==> config.mk <==
export PLATFORM = ihp-sg13g2
export DESIGN_NAME = vga_frame_reader
export DESIGN_NICKNAME = d
export VERILOG_FILES = /design/src/rtl/vga_pkg.sv /design/src/rtl/vga_timing_gen.sv /design/src/rtl/vga_frame_reader.sv
export SDC_FILE = /design/constraint.sdc
export NUM_CORES = 1
export LEC_CHECK = 0
export BUFFER_PORTS_ARGS = -buffer_cell sg13g2_buf_2
export CAP_MARGIN = 30
export CORE_MARGIN = 18
export CORE_UTILIZATION = 60
export DETAILED_ROUTE_END_ITERATION = 10
export GPL_TIMING_DRIVEN = 0
export HOLD_SLACK_MARGIN = 0.12
export PLACE_DENSITY = 0.84
export SYNTH_ARGS = -nofsm -noshare
export SYNTH_HDL_FRONTEND = slang
export SYNTH_SLANG_ARGS = --single-unit
==> constraint.sdc <==
create_clock -name clk -period 3.28 [get_ports clk]
set_clock_uncertainty 0.05 [all_clocks]
set_input_delay 0.328 -clock clk [delete_from_list [all_inputs] [get_ports clk]]
set_output_delay 0.328 -clock clk [all_outputs]
set_load 0.02 [all_outputs]
==> src/rtl/vga_pkg.sv <==
// Shared VGA timing constants, widths and the sync bundle type for the frame reader and any overlay block.
package vga_pkg;

  localparam int VGA_H_ACTIVE = 640;
  localparam int VGA_H_FP     = 16;
  localparam int VGA_H_SYNC   = 96;
  localparam int VGA_H_BP     = 48;
  localparam int VGA_V_ACTIVE = 480;
  localparam int VGA_V_FP     = 10;
  localparam int VGA_V_SYNC   = 2;
  localparam int VGA_V_BP     = 33;

  localparam int VGA_H_TOTAL      = VGA_H_ACTIVE + VGA_H_FP + VGA_H_SYNC + VGA_H_BP;
  localparam int VGA_V_TOTAL      = VGA_V_ACTIVE + VGA_V_FP + VGA_V_SYNC + VGA_V_BP;
  localparam int VGA_H_SYNC_START = VGA_H_ACTIVE + VGA_H_FP;
  localparam int VGA_H_SYNC_END   = VGA_H_SYNC_START + VGA_H_SYNC - 1;
  localparam int VGA_V_SYNC_START = VGA_V_ACTIVE + VGA_V_FP;
  localparam int VGA_V_SYNC_END   = VGA_V_SYNC_START + VGA_V_SYNC - 1;

  localparam int VGA_ADDR_W  = 19;
  localparam int COLOR_ID_W  = 8;

  typedef struct packed {
    logic hsync;
    logic vsync;
    logic active;
    logic frame_start;
  } vga_sync_t;

  localparam vga_sync_t VGA_SYNC_IDLE = '{hsync: 1'b1, vsync: 1'b1, active: 1'b0, frame_start: 1'b0};

  function automatic int vga_total(input int active, input int fp, input int sync, input int bp);
    return active + fp + sync + bp;
  endfunction

endpackage

==> src/rtl/vga_timing_gen.sv <==
// Free-running raster counters with registered hsync/vsync/active/frame-start flags.
// Flags are computed from the next count, so they line up with hcnt/vcnt in the same cycle.
module vga_timing_gen
  import vga_pkg::*;
#(
  parameter int H_ACTIVE    = VGA_H_ACTIVE,
  parameter int H_FP        = VGA_H_FP,
  parameter int H_SYNC      = VGA_H_SYNC,
  parameter int H_BP        = VGA_H_BP,
  parameter int V_ACTIVE    = VGA_V_ACTIVE,
  parameter int V_FP        = VGA_V_FP,
  parameter int V_SYNC      = VGA_V_SYNC,
  parameter int V_BP        = VGA_V_BP,
  parameter int H_CNT_WIDTH = 10,
  parameter int V_CNT_WIDTH = 10
)(
  input  logic                   clk,
  input  logic                   rst,
  output logic [H_CNT_WIDTH-1:0] hcnt,
  output logic [V_CNT_WIDTH-1:0] vcnt,
  output logic                   hsync,
  output logic                   vsync,
  output logic                   active,
  output logic                   frame_start
);

  localparam int H_TOTAL = vga_total(H_ACTIVE, H_FP, H_SYNC, H_BP);
  localparam int V_TOTAL = vga_total(V_ACTIVE, V_FP, V_SYNC, V_BP);

  localparam logic [H_CNT_WIDTH-1:0] H_LAST       = H_CNT_WIDTH'(H_TOTAL - 1);
  localparam logic [H_CNT_WIDTH-1:0] H_VIS        = H_CNT_WIDTH'(H_ACTIVE);
  localparam logic [H_CNT_WIDTH-1:0] H_SYNC_START = H_CNT_WIDTH'(H_ACTIVE + H_FP);
  localparam logic [H_CNT_WIDTH-1:0] H_SYNC_STOP  = H_CNT_WIDTH'(H_ACTIVE + H_FP + H_SYNC);
  localparam logic [V_CNT_WIDTH-1:0] V_LAST       = V_CNT_WIDTH'(V_TOTAL - 1);
  localparam logic [V_CNT_WIDTH-1:0] V_VIS        = V_CNT_WIDTH'(V_ACTIVE);
  localparam logic [V_CNT_WIDTH-1:0] V_SYNC_START = V_CNT_WIDTH'(V_ACTIVE + V_FP);
  localparam logic [V_CNT_WIDTH-1:0] V_SYNC_STOP  = V_CNT_WIDTH'(V_ACTIVE + V_FP + V_SYNC);

  logic [H_CNT_WIDTH-1:0] hcnt_reg, hcnt_next;
  logic [V_CNT_WIDTH-1:0] vcnt_reg, vcnt_next;
  logic                   hsync_reg, vsync_reg, active_reg, frame_start_reg;
  logic                   line_last;

  assign line_last = (hcnt_reg == H_LAST);

  always_comb begin
    hcnt_next = line_last ? '0 : hcnt_reg + 1'b1;
    vcnt_next = vcnt_reg;
    if (line_last)
      vcnt_next = (vcnt_reg == V_LAST) ? '0 : vcnt_reg + 1'b1;
  end

  // Reset parks the counters on the last (blanked) position so the first edge after release lands on (0,0).
  always_ff @(posedge clk or negedge rst) begin
    if (!rst) begin
      hcnt_reg        <= H_LAST;
      vcnt_reg        <= V_LAST;
      hsync_reg       <= 1'b1;
      vsync_reg       <= 1'b1;
      active_reg      <= 1'b0;
      frame_start_reg <= 1'b0;
    end else begin
      hcnt_reg        <= hcnt_next;
      vcnt_reg        <= vcnt_next;
      hsync_reg       <= !((hcnt_next >= H_SYNC_START) && (hcnt_next < H_SYNC_STOP));
      vsync_reg       <= !((vcnt_next >= V_SYNC_START) && (vcnt_next < V_SYNC_STOP));
      active_reg      <= (hcnt_next < H_VIS) && (vcnt_next < V_VIS);
      frame_start_reg <= (hcnt_next == '0) && (vcnt_next == '0);
    end
  end

  assign hcnt        = hcnt_reg;
  assign vcnt        = vcnt_reg;
  assign hsync       = hsync_reg;
  assign vsync       = vsync_reg;
  assign active      = active_reg;
  assign frame_start = frame_start_reg;

endmodule

==> src/rtl/vga_frame_reader.sv <==
// VGA scan-out: raster address generation, RAM-latency alignment pipeline and registered outputs.
// Optional SUPERPIXEL_GRID_EN overlays a grid colour on every GRID_PITCH-th active row and column.
module vga_frame_reader
  import vga_pkg::*;
#(
  parameter int H_ACTIVE       = VGA_H_ACTIVE,
  parameter int H_FP           = VGA_H_FP,
  parameter int H_SYNC         = VGA_H_SYNC,
  parameter int H_BP           = VGA_H_BP,
  parameter int V_ACTIVE       = VGA_V_ACTIVE,
  parameter int V_FP           = VGA_V_FP,
  parameter int V_SYNC         = VGA_V_SYNC,
  parameter int V_BP           = VGA_V_BP,
  parameter int H_CNT_WIDTH    = 10,
  parameter int V_CNT_WIDTH    = 10,
  parameter int VGA_ADDR_WIDTH = VGA_ADDR_W,
  parameter int COLOR_ID_WIDTH = COLOR_ID_W,
  parameter int RD_LATENCY     = 2
`ifdef SUPERPIXEL_GRID_EN
  ,
  parameter int                        GRID_PITCH = 10,
  parameter logic [COLOR_ID_WIDTH-1:0] GRID_COLOR = 8'hFF
`endif
)(
  input  logic                      clk,
  input  logic                      rst,
  output logic [VGA_ADDR_WIDTH-1:0] oaddr,
  output logic                      ordreq,
  input  logic [COLOR_ID_WIDTH-1:0] idata,
  output logic [COLOR_ID_WIDTH-1:0] ocolor,
  output logic                      ohsync,
  output logic                      ovsync,
  output logic                      oblank,
  output logic                      oframe_start
);

  localparam int H_TOTAL = vga_total(H_ACTIVE, H_FP, H_SYNC, H_BP);
  localparam int V_TOTAL = vga_total(V_ACTIVE, V_FP, V_SYNC, V_BP);

  localparam logic [H_CNT_WIDTH-1:0]    H_LAST   = H_CNT_WIDTH'(H_TOTAL - 1);
  localparam logic [V_CNT_WIDTH-1:0]    V_LAST   = V_CNT_WIDTH'(V_TOTAL - 1);
  localparam logic [VGA_ADDR_WIDTH-1:0] ADDR_MAX = VGA_ADDR_WIDTH'(H_ACTIVE * V_ACTIVE - 1);

  logic [H_CNT_WIDTH-1:0] hcnt;
  logic [V_CNT_WIDTH-1:0] vcnt;
  logic                   t_hsync, t_vsync, t_active, t_frame_start;
  logic                   frame_last;
  vga_sync_t              raw_sync, sync_d;

  vga_timing_gen #(
    .H_ACTIVE    (H_ACTIVE),
    .H_FP        (H_FP),
    .H_SYNC      (H_SYNC),
    .H_BP        (H_BP),
    .V_ACTIVE    (V_ACTIVE),
    .V_FP        (V_FP),
    .V_SYNC      (V_SYNC),
    .V_BP        (V_BP),
    .H_CNT_WIDTH (H_CNT_WIDTH),
    .V_CNT_WIDTH (V_CNT_WIDTH)
  ) u_timing (
    .clk         (clk),
    .rst         (rst),
    .hcnt        (hcnt),
    .vcnt        (vcnt),
    .hsync       (t_hsync),
    .vsync       (t_vsync),
    .active      (t_active),
    .frame_start (t_frame_start)
  );

  assign frame_last = (hcnt == H_LAST) && (vcnt == V_LAST);
  assign raw_sync   = '{hsync: t_hsync, vsync: t_vsync, active: t_active, frame_start: t_frame_start};

  // Running raster address: holds at ADDR_MAX after the last visible pixel until the frame wraps.
  logic [VGA_ADDR_WIDTH-1:0] addr_reg;

  always_ff @(posedge clk or negedge rst) begin
    if (!rst)
      addr_reg <= '0;
    else if (frame_last)
      addr_reg <= '0;
    else if (t_active && (addr_reg != ADDR_MAX))
      addr_reg <= addr_reg + 1'b1;
  end

  assign oaddr  = addr_reg;
  assign ordreq = t_active;

  genvar gi;
  generate
    for (gi = 0; gi < RD_LATENCY; gi++) begin : g_align
      vga_sync_t stage_reg;
      if (gi == 0) begin : g_head
        always_ff @(posedge clk or negedge rst) begin
          if (!rst) stage_reg <= VGA_SYNC_IDLE;
          else      stage_reg <= raw_sync;
        end
      end else begin : g_tail
        always_ff @(posedge clk or negedge rst) begin
          if (!rst) stage_reg <= VGA_SYNC_IDLE;
          else      stage_reg <= g_align[gi-1].stage_reg;
        end
      end
    end
  endgenerate

  assign sync_d = g_align[RD_LATENCY-1].stage_reg;

  logic [COLOR_ID_WIDTH-1:0] pix_color;

`ifdef SUPERPIXEL_GRID_EN
  localparam int GW = (GRID_PITCH > 1) ? $clog2(GRID_PITCH) : 1;
  localparam logic [GW-1:0] G_LAST = GW'(GRID_PITCH - 1);

  // x%GRID_PITCH and y%GRID_PITCH tracked by wrapping counters that stay in step with hcnt/vcnt.
  logic [GW-1:0] gx_reg, gy_reg;
  logic          grid_now, grid_d;

  always_ff @(posedge clk or negedge rst) begin
    if (!rst) begin
      gx_reg <= '0;
      gy_reg <= '0;
    end else if (hcnt == H_LAST) begin
      gx_reg <= '0;
      if (frame_last)          gy_reg <= '0;
      else if (gy_reg == G_LAST) gy_reg <= '0;
      else                     gy_reg <= gy_reg + 1'b1;
    end else begin
      gx_reg <= (gx_reg == G_LAST) ? '0 : gx_reg + 1'b1;
    end
  end

  assign grid_now = (gx_reg == '0) || (gy_reg == '0);

  for (gi = 0; gi < RD_LATENCY; gi++) begin : g_grid
    logic bit_reg;
    if (gi == 0) begin : g_head
      always_ff @(posedge clk or negedge rst) begin
        if (!rst) bit_reg <= 1'b0;
        else      bit_reg <= grid_now;
      end
    end else begin : g_tail
      always_ff @(posedge clk or negedge rst) begin
        if (!rst) bit_reg <= 1'b0;
        else      bit_reg <= g_grid[gi-1].bit_reg;
      end
    end
  end

  assign grid_d    = g_grid[RD_LATENCY-1].bit_reg;
  assign pix_color = grid_d ? GRID_COLOR : idata;
`else
  assign pix_color = idata;
`endif

  logic [COLOR_ID_WIDTH-1:0] ocolor_reg;
  logic                      ohsync_reg, ovsync_reg, oblank_reg, oframe_start_reg;

  always_ff @(posedge clk or negedge rst) begin
    if (!rst) begin
      ocolor_reg       <= '0;
      ohsync_reg       <= 1'b1;
      ovsync_reg       <= 1'b1;
      oblank_reg       <= 1'b1;
      oframe_start_reg <= 1'b0;
    end else begin
      ocolor_reg       <= sync_d.active ? pix_color : '0;
      ohsync_reg       <= sync_d.hsync;
      ovsync_reg       <= sync_d.vsync;
      oblank_reg       <= !sync_d.active;
      oframe_start_reg <= sync_d.frame_start;
    end
  end

  assign ocolor       = ocolor_reg;
  assign ohsync       = ohsync_reg;
  assign ovsync       = ovsync_reg;
  assign oblank       = oblank_reg;
  assign oframe_start = oframe_start_reg;

endmodule

-- Word-level counts from Yosys, hierarchy flattened
Cells that the tools add are included.
- register bits: 63
- output and inout port bits: 32
- word-level logic and storage cells: 50
- add/sub/neg operators: 3
- order comparisons: 6
- equal/unequal tests: 3
- multiplexer cells: 6
- reductions and logical operators: 12
- operator list (cell ; number):
    two-way mux 19 bit ; 2
    two-way mux 10 bit ; 3
    adder 10 x 1 -> 10 bit (second input constant) ; 2
    equality test 10 bit (second input constant) ; 2
    zero test 10 bit ; 2
    less-than comparator 10 bit (second input constant) ; 2
    less-than comparator 10 x 9 -> 1 bit (second input constant) ; 2
    adder 19 x 1 -> 19 bit (second input constant) ; 1
    != test 19 bit (second input constant) ; 1
    >= comparator 10 bit (second input constant) ; 1
    >= comparator 10 x 9 -> 1 bit (second input constant) ; 1
    two-way mux 8 bit ; 1
    logical AND 1 bit ; 6
    zero test 1 bit ; 3
    nonzero test 2 bit ; 1

-- Longest topological paths before layout
Gate-level depths: netlist of the first run.
- word-level depth: 6
- depth in mapped cells: 7
- mapped depth without buffers: 6

-- By module
A second synthesis of the first run with hierarchy kept.
- cell total of the unflattened synthesis: 321
- area, all modules: 5646.4 um2
- by module, submodules not included (module ; instances ; cells an instance ; area an instance (um2) ; seq. area each (um2)):
    vga_frame_reader ; 1 ; 163 ; 3099.0 ; 1910.6
    vga_timing_gen ; 1 ; 158 ; 2547.4 ; 1175.7

-- Least setup slack after synthesis of the first run
OpenSTA, ideal clock, no wires.
- path kind: flip-flop to flip-flop
- start: register u_timing.hcnt_reg[0], in the netlist u_timing.hcnt[0]
- end: register u_timing.frame_start_reg, in the netlist u_timing.frame_start
- library setup time: 0.135 ns
- arrival time: 1.189 ns
- data required time: 3.095 ns
- setup slack: 1.906 ns
- cell stages (with the launch flop): 8
- path buffers: 1
- cells stage by stage: dfrbpq_1 nor4_2 nand4_1 buf_4 nor4_2 xor2_1 a21oi_2 nor4_2
- longest elaborated chain between the ends: 4
- RTL lines (element ; line ; source):
    from (decl) ; vga_timing_gen.sv:39 ; logic [H_CNT_WIDTH-1:0] hcnt_reg, hcnt_next;
    from (signal assigned) ; vga_timing_gen.sv:63 ; hcnt_reg <= hcnt_next;
    adder 10 x 1 -> 10 bit or equality test 10 bit (tied branches) ; vga_timing_gen.sv:47, vga_timing_gen.sv:44 ;
    two-way mux 10 bit (on tied branches) ; vga_timing_gen.sv:47, vga_timing_gen.sv:49 ;
    zero test 10 bit ; vga_timing_gen.sv:68 ; frame_start_reg <= (hcnt_next == '0) && (vcnt_next == '0);
    logical AND 1 bit * ; vga_timing_gen.sv:68 ;
    to (signal assigned) ; vga_timing_gen.sv:68 ;
    to (decl) ; vga_timing_gen.sv:41 ; logic hsync_reg, vsync_reg, active_reg, frame_start_reg;
Every way passes the cells marked *; elsewhere a longest branch is shown, timed or not.
A chain may end at the register's enable or synchronous reset.

-- Final worst setup path of the first run
- start: register u_timing.hcnt_reg[0], in the netlist u_timing.hcnt[0]
- end: register addr_reg[2], in the netlist oaddr[2]
- longest elaborated chain between the ends: 3
- RTL lines (element ; line ; source):
    equality test 10 bit * ; vga_frame_reader.sv:72 ; assign frame_last = (hcnt == H_LAST) && (vcnt == V_LAST);
    logical AND 1 bit * ; vga_frame_reader.sv:72 ;
    two-way mux 19 bit or nonzero test 2 bit (tied branches) ; - ;
    to (signal assigned) ; vga_frame_reader.sv:84 ; addr_reg <= addr_reg + 1'b1;
    to (decl) ; vga_frame_reader.sv:76 ; logic [VGA_ADDR_WIDTH-1:0] addr_reg;
Marked as above.

==> results of run 1 <==
stage by stage:
stage	utilization [%]	hold WS, ns	area, µm²
6_report	73.03	0.1414	6042
4_1_cts	73.03	0.1439	6042
3_3_place_gp	65.42	0.1338	5412
2_1_floorplan	-	0.1336	5040
5_1_grt	73.03	0.1423	6042
3_5_place_dp	66.64	0.1342	5514
how the worst max path moves through the flow:
stage / slack (ns) / end / depth (start not counted)
global placement: 1.77 / u_timing.active / 7
finish: 1.50 / oaddr[2] / 9
CTS: 1.49 / oaddr[2] / 9
global route: 1.37 / oaddr[2] / 9
detailed placement: 1.52 / oaddr[5] / 9
floorplan: 1.91 / u_timing.frame_start / 7
cells by family after synthesis:
kind of cell	synth area share, %
buffers and inverters	2.160
flip-flops	61.23
AO/OA/AOI/OAI	3.671
AND/OR/NAND/NOR	23.94
multiplexers	0.3600
XOR/XNOR	8.639
routing by layer:
metal / wire length [µm] / vias up / global-route usage, %
Metal1: - / 1071 / -
Metal2: 4721 / 945 / 21.00
Metal3: 3455 / 54 / 10.73
Metal4: 357 / 0 / 0.3856
Metal5: 0 / - / 0
power breakdown:
group / internal (mW) / switching [mW]
registers: 1.01 / 0.000905
logic: 0.0137 / 0.0172
clock network: 0.367 / 0.202
total: 1.39 / 0.221
final cells by class:
class,instances,area [µm²],area share [%]
timing repair buffer,63,604.2,10.00
inverter,11,59.88,0.9910
clock inverter,1,5.443,0.09009
buffer,5,48.99,0.8108
clock buffer,17,391.9,6.486
multi-input combinational,169,1845,30.54
sequential,63,3086,51.08
worst reg2reg max path: stages, from the launching register on:
cell and delay [ns]:
dfrbpq_1 0.23, or4_1 0.22, buf_2 0.11, nor4_2 0.20, and2_1 0.16, buf_2 0.10, buf_1 0.19, buf_2 0.15
buf_1 0.16, nor2_1 0.07
repair_timing:
action / in CTS / in global routing
endpoints found under the setup margin: 0 / 0
endpoints found under the hold margin: 8 / 0
hold buffers: 8 / 0
synth_stat cells, drive strengths merged (2+ instances only):
cell and n:
a221oi 3, inv 11, nand2 15, buf 5, nor2b 3, dfrbpq 63
xor2 18, nor3 11, or2 3, or3 2, a21oi 7, and2 13
and3 2, nand4 8, o21ai 4, nand2b 8, nand3 13, nor4 9
or4 3, a21o 2, xnor2 12, nor2 22, and4 6, nand3b 3
==> results.sh, run 1 <==
export IMPL_cts_reportedPaths_clkPinSlew_ns=0.03
export IMPL_dp_hpwl_mm=5.849
export IMPL_avgViaCountPerCell=6.292
export IMPL_cts_root_buffer="buf_4"
export IMPL_crit_family="buffers and inverters"
export IMPL_synth_cell_types=34
export IMPL_wl_per_cell_um=25.94
export IMPL_crit_chain="or4_1 -> buf_2 -> nor4_2 -> and2_1 -> buf_2 -> buf_1 -> buf_2 -> buf_1 -> nor2_1"
export IMPL_drc=0
export IMPL_design_core_area_mm2=0.008274
export IMPL_initial_core_util_pct=60.92
export IMPL_grt_first_pass_wirelength_mm=13.57
export IMPL_netlist_top_cells_area="dfrbpq_1 61%, xor2_1 5.2%, xnor2_1 3.5%, nor2_1 3.0%, and2_1 2.3%"
export IMPL_grt_setup_unrepaired="no"
export IMPL_syn_to_final_growth_pct=19.87
export IMPL_taps=0
export IMPL_ff2ff_path_depth=9
export IMPL_first_pass_iters=4
export IMPL_maxCapViolCount=0
export IMPL_slew_headroom_pct=87.55
export IMPL_numCtsBuffers=17
export IMPL_die_area_mm2=0.01630
export IMPL_yosysTopAreaCellShare_pct=61.23
export IMPL_crit_fanout=8
export IMPL_power_mw=1.614
export IMPL_setup_viol=0
export IMPL_layout_common_cells="63 x dfrbpq_1, 44 x buf_2, 21 x nor2_1, 18 x xor2_1, 16 x buf_8"
export IMPL_fmax_mhz=562.3
export IMPL_drt_initial_drc_count=135
export IMPL_hold_depth=0
export IMPL_tns_ns=0
export IMPL_cts_tree="built"
export IMPL_port_buffers=41
export IMPL_tightestPinTransition_ns=0.3122
export IMPL_largest_register_ffs=19
export IMPL_cp_slowest_cell="dfrbpq_1"
export IMPL_finalWirelength_mm=8.535
export IMPL_final_common_cell="dfrbpq_1"
export IMPL_arrival_ns=1.93
export IMPL_vias=2070
export IMPL_hold_end="oframe_start"
export IMPL_grt_remaining_overflow=0
export IMPL_crit_buf_inv=5
export IMPL_startpoint_type="flop"
export IMPL_end_kind="flop"
export IMPL_peakVddDrop_v=0.002022
export IMPL_maxSlewViolCount=0
export IMPL_cts_htree_levels=4
export IMPL_outcome="finished with violations"
export IMPL_gp_congestion=0.4380
export IMPL_die_y_um=127.7
export IMPL_final_cells=329
export IMPL_grt_usage_pct=7.690
export IMPL_cts_resized=0
export IMPL_hold_path_class="reg2reg"
export IMPL_rows=24
export IMPL_rr_endpoint="oaddr[2]"
export IMPL_worstHoldStart="g_align[1].stage_reg[0]"
export IMPL_hold_viol=0
export IMPL_grt_max_degree=17
export IMPL_cp_data_required_time_ns=3.43
export IMPL_crit_path_start="u_timing.hcnt[0]"
export IMPL_setup_ws_ns=1.502
export IMPL_final_period_utilization_pct=54.22
export IMPL_leakage_nw=189.8
export IMPL_synth_nets=258
export IMPL_violations="fanout limit"
export IMPL_reg2reg_from="u_timing.hcnt[0]"
export IMPL_ant_nets=0
export IMPL_drv_fanout=1
export IMPL_cts_setup_buffers=0
export IMPL_nNetsFinal=340
export IMPL_cts_sinks=63
export IMPL_clock_latency_ns=0.32
export IMPL_path_common_cell="buf_2"
export IMPL_powerDensity_mw_per_mm2=267.1
export IMPL_rrSetupSlack_ns=1.50
export IMPL_synth_seq_cells=63
export IMPL_max_stage_delay_ns=0.23
export IMPL_n_antenna_cell=0
export IMPL_n_fill_cell=314
export IMPL_netlist_area_mm2=0.005040
export IMPL_grt_pass1_vias=2090
export IMPL_synth_warnings=1
export IMPL_drive_gt1_share_pct=21.88
export IMPL_die_x_um=127.7
export IMPL_ios=42
export IMPL_cts_buffer_depth=2
export IMPL_syn_inst=248
export IMPL_grt_antenna_before_repair=0
export IMPL_critPathKind="reg2reg"
export IMPL_synth_largest_area_cell="dfrbpq_1"
export IMPL_min_period_ns=1.778
export IMPL_avgSynthCellArea_um2=20.32
export IMPL_dp_cells=303
export IMPL_pre_cts_ws_ns=1.517
export IMPL_yosysSeqAreaShare_pct=61.23
export IMPL_synth_ff_type="dfrbpq_1"
(Power assumes the default switching activity.)
==> run 2, diff against run 1 <==
CORE_UTILIZATION = 56   (was 60)
PLACE_DENSITY = 0.79   (was 0.84)
clock period = 1.8 ns   (was 3.28 ns; I/O delays follow)
==> run 2 against run 1 <==
The run still ends with fanout limit unresolved. Cell area rose by 0.78%. Non-clock buffer count increased by 5. Critical path depth unchanged. Die area up 5.1%. Setup slack got worse by 1.4 ns. Sequential power increased by 83%. Register-to-register slack got worse by 1.4 ns. First-iteration DRC count decreased by 4.4%. Combinational power increased by 84%.
==> results.sh, run 2 (synthesis gave the netlist of run 1 again) <==
export IMPL_max_stage_delay_ns=0.23
export IMPL_dr_wl_metal4_um=70
export IMPL_crit_fanout=8
export IMPL_crit_buf_inv=5
export IMPL_grt_max_degree=17
export IMPL_dp_hpwl_mm=5.600
export IMPL_outcome="finished with violations"
export IMPL_final_common_cell="dfrbpq_1"
export IMPL_final_period_utilization_pct=93.70
export IMPL_grt_usage_pct=6.768
export IMPL_wl_metal2_mm=4.522
export IMPL_leakage_nw=199.4
export IMPL_grt_remaining_overflow=0
export IMPL_taps=0
export IMPL_layout_common_cells="63 x dfrbpq_1, 45 x buf_2, 21 x nor2_1, 18 x xor2_1, 18 x buf_1"
export IMPL_die_y_um=130.9
export IMPL_tns_ns=0
export IMPL_cts_tree="built"
export IMPL_design_core_area_mm2=0.008578
export IMPL_finalWirelength_mm=8.040
export IMPL_syn_to_final_growth_pct=20.81
export IMPL_maxCapViolCount=0
export IMPL_clock_latency_ns=0.33
export IMPL_hold_viol=0
export IMPL_die_area_mm2=0.01713
export IMPL_nNetsFinal=345
export IMPL_fmax_mhz=592.9
export IMPL_ios=42
export IMPL_drt_initial_drc_count=129
export IMPL_initial_core_util_pct=58.76
export IMPL_grt_first_pass_wirelength_mm=12.97
export IMPL_peakVddDrop_v=0.002401
export IMPL_grt_pass1_vias=2021
export IMPL_power_mw=2.936
export IMPL_tightestPinTransition_ns=0.2912
export IMPL_path_common_cell="buf_2"
export IMPL_cts_root_buffer="buf_4"
export IMPL_numCtsBuffers=17
export IMPL_end_kind="flop"
export IMPL_violations="fanout limit"
export IMPL_cp_slowest_cell="dfrbpq_1"
export IMPL_wl_metal3_mm=3.447
export IMPL_pre_cts_ws_ns=0.03442
export IMPL_setup_ws_ns=0.1135
export IMPL_first_pass_iters=4
export IMPL_cts_sinks=63
export IMPL_crit_family="simple AND/OR/NAND/NOR gates"
export IMPL_drv_fanout=1
export IMPL_drc=0
export IMPL_hold_path_class="reg2reg"
export IMPL_arrival_ns=1.84
export IMPL_cp_data_required_time_ns=1.95
export IMPL_grt_antenna_before_repair=0
export IMPL_multi_input_area_mm2=0.001845
export IMPL_port_buffers=41
export IMPL_n_antenna_cell=0
export IMPL_slew_headroom_pct=88.39
export IMPL_cts_buffer_depth=2
export IMPL_startpoint_type="flop"
export IMPL_crit_chain="or4_1 -> buf_2 -> nor4_2 -> and2_1 -> buf_2 -> buf_2 -> buf_2 -> buf_1 -> nor2_1"
export IMPL_n_fill_cell=368
export IMPL_powerDensity_mw_per_mm2=482.1
export IMPL_rows=24
export IMPL_die_x_um=130.9
export IMPL_regArea_mm2=0.003086
export IMPL_ant_nets=0
export IMPL_setup_viol=0
export IMPL_whs_ns=0.1417
export IMPL_min_period_ns=1.687
export IMPL_gp_congestion=0.5076
export IMPL_avgViaCountPerCell=6.093
export IMPL_largest_register_ffs=19
export IMPL_wl_per_cell_um=24.07
export IMPL_vias=2035
export IMPL_critPathKind="reg2reg"
export IMPL_maxSlewViolCount=0
export IMPL_cts_htree_levels=4
export IMPL_cts_reportedPaths_clkPinSlew_ns=0.03
export IMPL_drive_gt1_share_pct=21.86
export IMPL_grt_setup_unrepaired="no"
==> run 2: metrics by stage <==
step,instances,area [µm²],utilization [%]
detailed placement,304,5521,64.36
finish,334,6089,70.98
floorplan,248,5040,-
global placement,289,5412,63.09
global route,334,6089,70.98
CTS,331,6066,70.71
==> run 2: timing repair <==
item | 4_1_cts | 5_1_grt
gates resized for setup | 0 | 1
hold buffers | 9 | 0
endpoints found under the hold margin | 9 | 0
setup endpoints to repair | 0 | 8
setup buffers | 0 | 3
==> run 2: area by class of cell <==
type	instances	area share (%)
Inverter	11	0.9833
Clock inverter	1	0.08939
Clock buffer	17	6.436
Multi-Input combinational cell	169	30.30
Sequential cell	63	50.69
Buffer	5	0.8045
Timing Repair Buffer	68	10.70
==> run 2: layer usage <==
metal | part of all wire [%] | track usage [%]
Metal5 | 0 | 0
Metal4 | 0.87 | 0
Metal3 | 43 | 10.21
Metal2 | 56 | 17.85
==> run 2: path summary, 6_finish.rpt <==
check                      slack [ns]              from                 endpoint  depth (start not counted)
setup / recovery                 0.11  u_timing.hcnt[0]                 oaddr[6]                          9
setup reg to reg                 0.11  u_timing.hcnt[0]                 oaddr[6]                          9
hold / removal                   0.14    u_timing.vsync  g_align[0].stage_reg[2]                          0
max in group asynchronous        0.49               rst         u_timing.vcnt[6]                          6
hold reg to reg                  0.14    u_timing.vsync  g_align[0].stage_reg[2]                          0
min in group asynchronous        0.48               rst         u_timing.vcnt[8]                          3
==> run 2: report_power, final <==
group	switching, mW	internal (mW)	total, mW
registers	0.00138	1.84	1.85
logic	0.0306	0.0263	0.0570
clock network	0.364	0.669	1.03
==> run 2: worst register-to-register path, delay by kind of cell, from the launching register on <==
family        cells  stage delay, ns
simple gates      4            0.65
buf+inv           5            0.63
flops             1            0.23
==> run 3, diff against run 2 <==
CELL_PAD_IN_SITES_DETAIL_PLACEMENT = 1   (was not set)
CELL_PAD_IN_SITES_GLOBAL_PLACEMENT = 2   (was not set)
CORE_UTILIZATION = 40   (was 56)
PLACE_DENSITY = 0.8   (was 0.79)
==> run 3 against run 2 <==
The run still ends with fanout limit unresolved. First-iteration DRC count up 7.8%. Sequential cell count unchanged. Maximum frequency up 2.9%. Combinational power down 1%. Register-to-register slack better by 0.05 ns. Power up 0.39%. Worst hold slack about the same. Final cell count down 1.2%. Die area up 28%. Setup slack better by 0.048 ns. Highest routed layer unchanged.
==> results.sh, run 3 (synthesis gave the netlist of run 1 again) <==
export IMPL_outcome="finished with violations"
export IMPL_violations="fanout limit"
export IMPL_grt_remaining_overflow=0
export IMPL_swShare_pct=13.84
export IMPL_grt_setup_unrepaired="no"
export IMPL_powerDensity_mw_per_mm2=486.2
export IMPL_final_common_cell="dfrbpq_1"
export IMPL_min_period_ns=1.639
export IMPL_startpoint_type="flop"
export IMPL_multi_input_area_mm2=0.001856
export IMPL_layout_common_cells="63 x dfrbpq_1, 45 x buf_2, 21 x nor2_1, 18 x xor2_1, 16 x buf_8"
export IMPL_vias=2012
export IMPL_regArea_mm2=0.003086
export IMPL_grt_first_pass_wirelength_mm=14.28
export IMPL_initial_core_util_pct=41.11
export IMPL_whs_ns=0.1413
export IMPL_design_core_area_mm2=0.01226
export IMPL_fmax_mhz=610.3
export IMPL_grt_antenna_before_repair=0
export IMPL_path_depth=9
export IMPL_cp_data_required_time_ns=1.96
export IMPL_wl_per_cell_um=26.67
export IMPL_pre_cts_ws_ns=0.01766
export IMPL_p_comb_share_pct=1.9
export IMPL_maxCapViolCount=0
export IMPL_tightestPinTransition_ns=0.2822
export IMPL_grt_max_degree=17
export IMPL_crit_buf_inv=5
export IMPL_peakVddDrop_v=0.004059
export IMPL_cts_reportedPaths_clkPinSlew_ns=0.03
export IMPL_cts_htree_levels=4
export IMPL_syn_to_final_growth_pct=20.27
export IMPL_setup_viol=0
export IMPL_drt_initial_drc_count=139
export IMPL_cp_slowest_cell="dfrbpq_1"
export IMPL_maxSlewViolCount=0
export IMPL_clock_latency_ns=0.33
export IMPL_max_stage_delay_ns=0.23
export IMPL_final_period_utilization_pct=91.03
export IMPL_ff2ff_path_depth=9
export IMPL_grt_pass1_vias=2151
export IMPL_hold_path_class="reg2reg"
export IMPL_cts_tree="built"
export IMPL_critPathKind="reg2reg"
export IMPL_drv_fanout=1
export IMPL_ios=42
export IMPL_die_area_mm2=0.02198
export IMPL_slew_headroom_pct=88.75
export IMPL_leakage_nw=396.3
export IMPL_nNetsFinal=341
export IMPL_port_buffers=41
export IMPL_numCtsBuffers=17
export IMPL_end_kind="flop"
export IMPL_largest_register_ffs=19
export IMPL_seq_power_share_pct=62.6
export IMPL_internal_power_mw=2.539
export IMPL_clockPowerShare_pct=35.4
export IMPL_hold_viol=0
export IMPL_crit_fanout=8
export IMPL_p_sw_uw=407.8
export IMPL_drive_gt1_share_pct=22.42
export IMPL_ant_nets=0
export IMPL_n_antenna_cell=0
export IMPL_die_y_um=148.3
export IMPL_cts_root_buffer="buf_4"
export IMPL_gp_congestion=0.4448
export IMPL_grt_usage_pct=5.893
export IMPL_drc=0
export IMPL_avgViaCountPerCell=6.097
export IMPL_cts_buffer_depth=2
export IMPL_cts_sinks=63
export IMPL_dp_hpwl_mm=6.330
export IMPL_finalWirelength_mm=8.801
export IMPL_rows=29
export IMPL_setup_ws_ns=0.1614
export IMPL_n_fill_cell=788
export IMPL_dpl_instance_area_mm2=0.005514
export IMPL_hold_depth=0
export IMPL_path_common_cell="buf_2"
export IMPL_power_mw=2.947
export IMPL_crit_family="buffers and inverters"
export IMPL_first_pass_iters=4
export IMPL_taps=0
export IMPL_tns_ns=0
export IMPL_die_x_um=148.3
export IMPL_crit_chain="or4_1 -> buf_2 -> nor4_2 -> and2_1 -> buf_2 -> buf_2 -> buf_2 -> buf_1 -> nor2_1"
export IMPL_postLayoutCellArea_mm2=0.006062
export IMPL_arrival_ns=1.80
## run 3: cell types whose count changed in the layout (fill, tap and decap cells not counted), sizes merged
cell and delta:
dlygate4sd3 -1, buf -3
## run 3: layout make-up
type / count / area share, %
Timing Repair Buffer: 64 / 10.12
Buffer: 5 / 0.8081
Multi-Input combinational cell: 169 / 30.62
Clock inverter: 1 / 0.08979
Sequential cell: 63 / 50.91
Inverter: 11 / 0.9877
Clock buffer: 17 / 6.465
## run 3: per-layer routing
metal	wire [µm]	global-route usage, %	vias to the layer above
Metal2	4912	15.80	924
Metal5	0	0	-
Metal3	3836	8.630	12
Metal4	52	0	0
Metal1	-	-	1076
## run 3: worst paths after layout
kind	slack, ns	end	startpoint
max in group asynchronous	0.90	u_timing.frame_start	rst
hold / removal	0.14	g_align[0].stage_reg[2]	u_timing.vsync
min in group asynchronous	0.25	ocolor[6]	rst
setup reg to reg	0.16	oaddr[4]	u_timing.hcnt[0]
setup / recovery	0.16	oaddr[4]	u_timing.hcnt[0]
hold reg to reg	0.14	g_align[0].stage_reg[2]	u_timing.vsync
## run 3: per-stage QoR
| stage | instances | util, % |
|---|---|---|
| floorplan | 248 | - |
| global placement | 289 | 44.15 |
| detailed placement | 303 | 44.98 |
| CTS | 330 | 49.34 |
| global route | 330 | 49.45 |
| finish | 330 | 49.45 |
## run 3: power groups by stage
stage / Combinational, mW / Clock [mW] / Sequential, mW
2_1_floorplan: 0.00352 / 0 / 1.87
3_3_place_gp: 0.0393 / 0 / 1.86
3_5_place_dp: 0.0467 / 0 / 1.86
4_1_cts: 0.0577 / 1.07 / 1.85
5_1_grt: 0.0627 / 1.13 / 1.84
6_report: 0.0564 / 1.04 / 1.85
## run 3: timing repair
item                                    CTS  global route
pin swaps                                 1             0
endpoints found under the setup margin    1             8
hold buffers                              8             0
hold endpoints to repair                  8             0
setup buffers                             1             0
gates resized for setup                   0             2
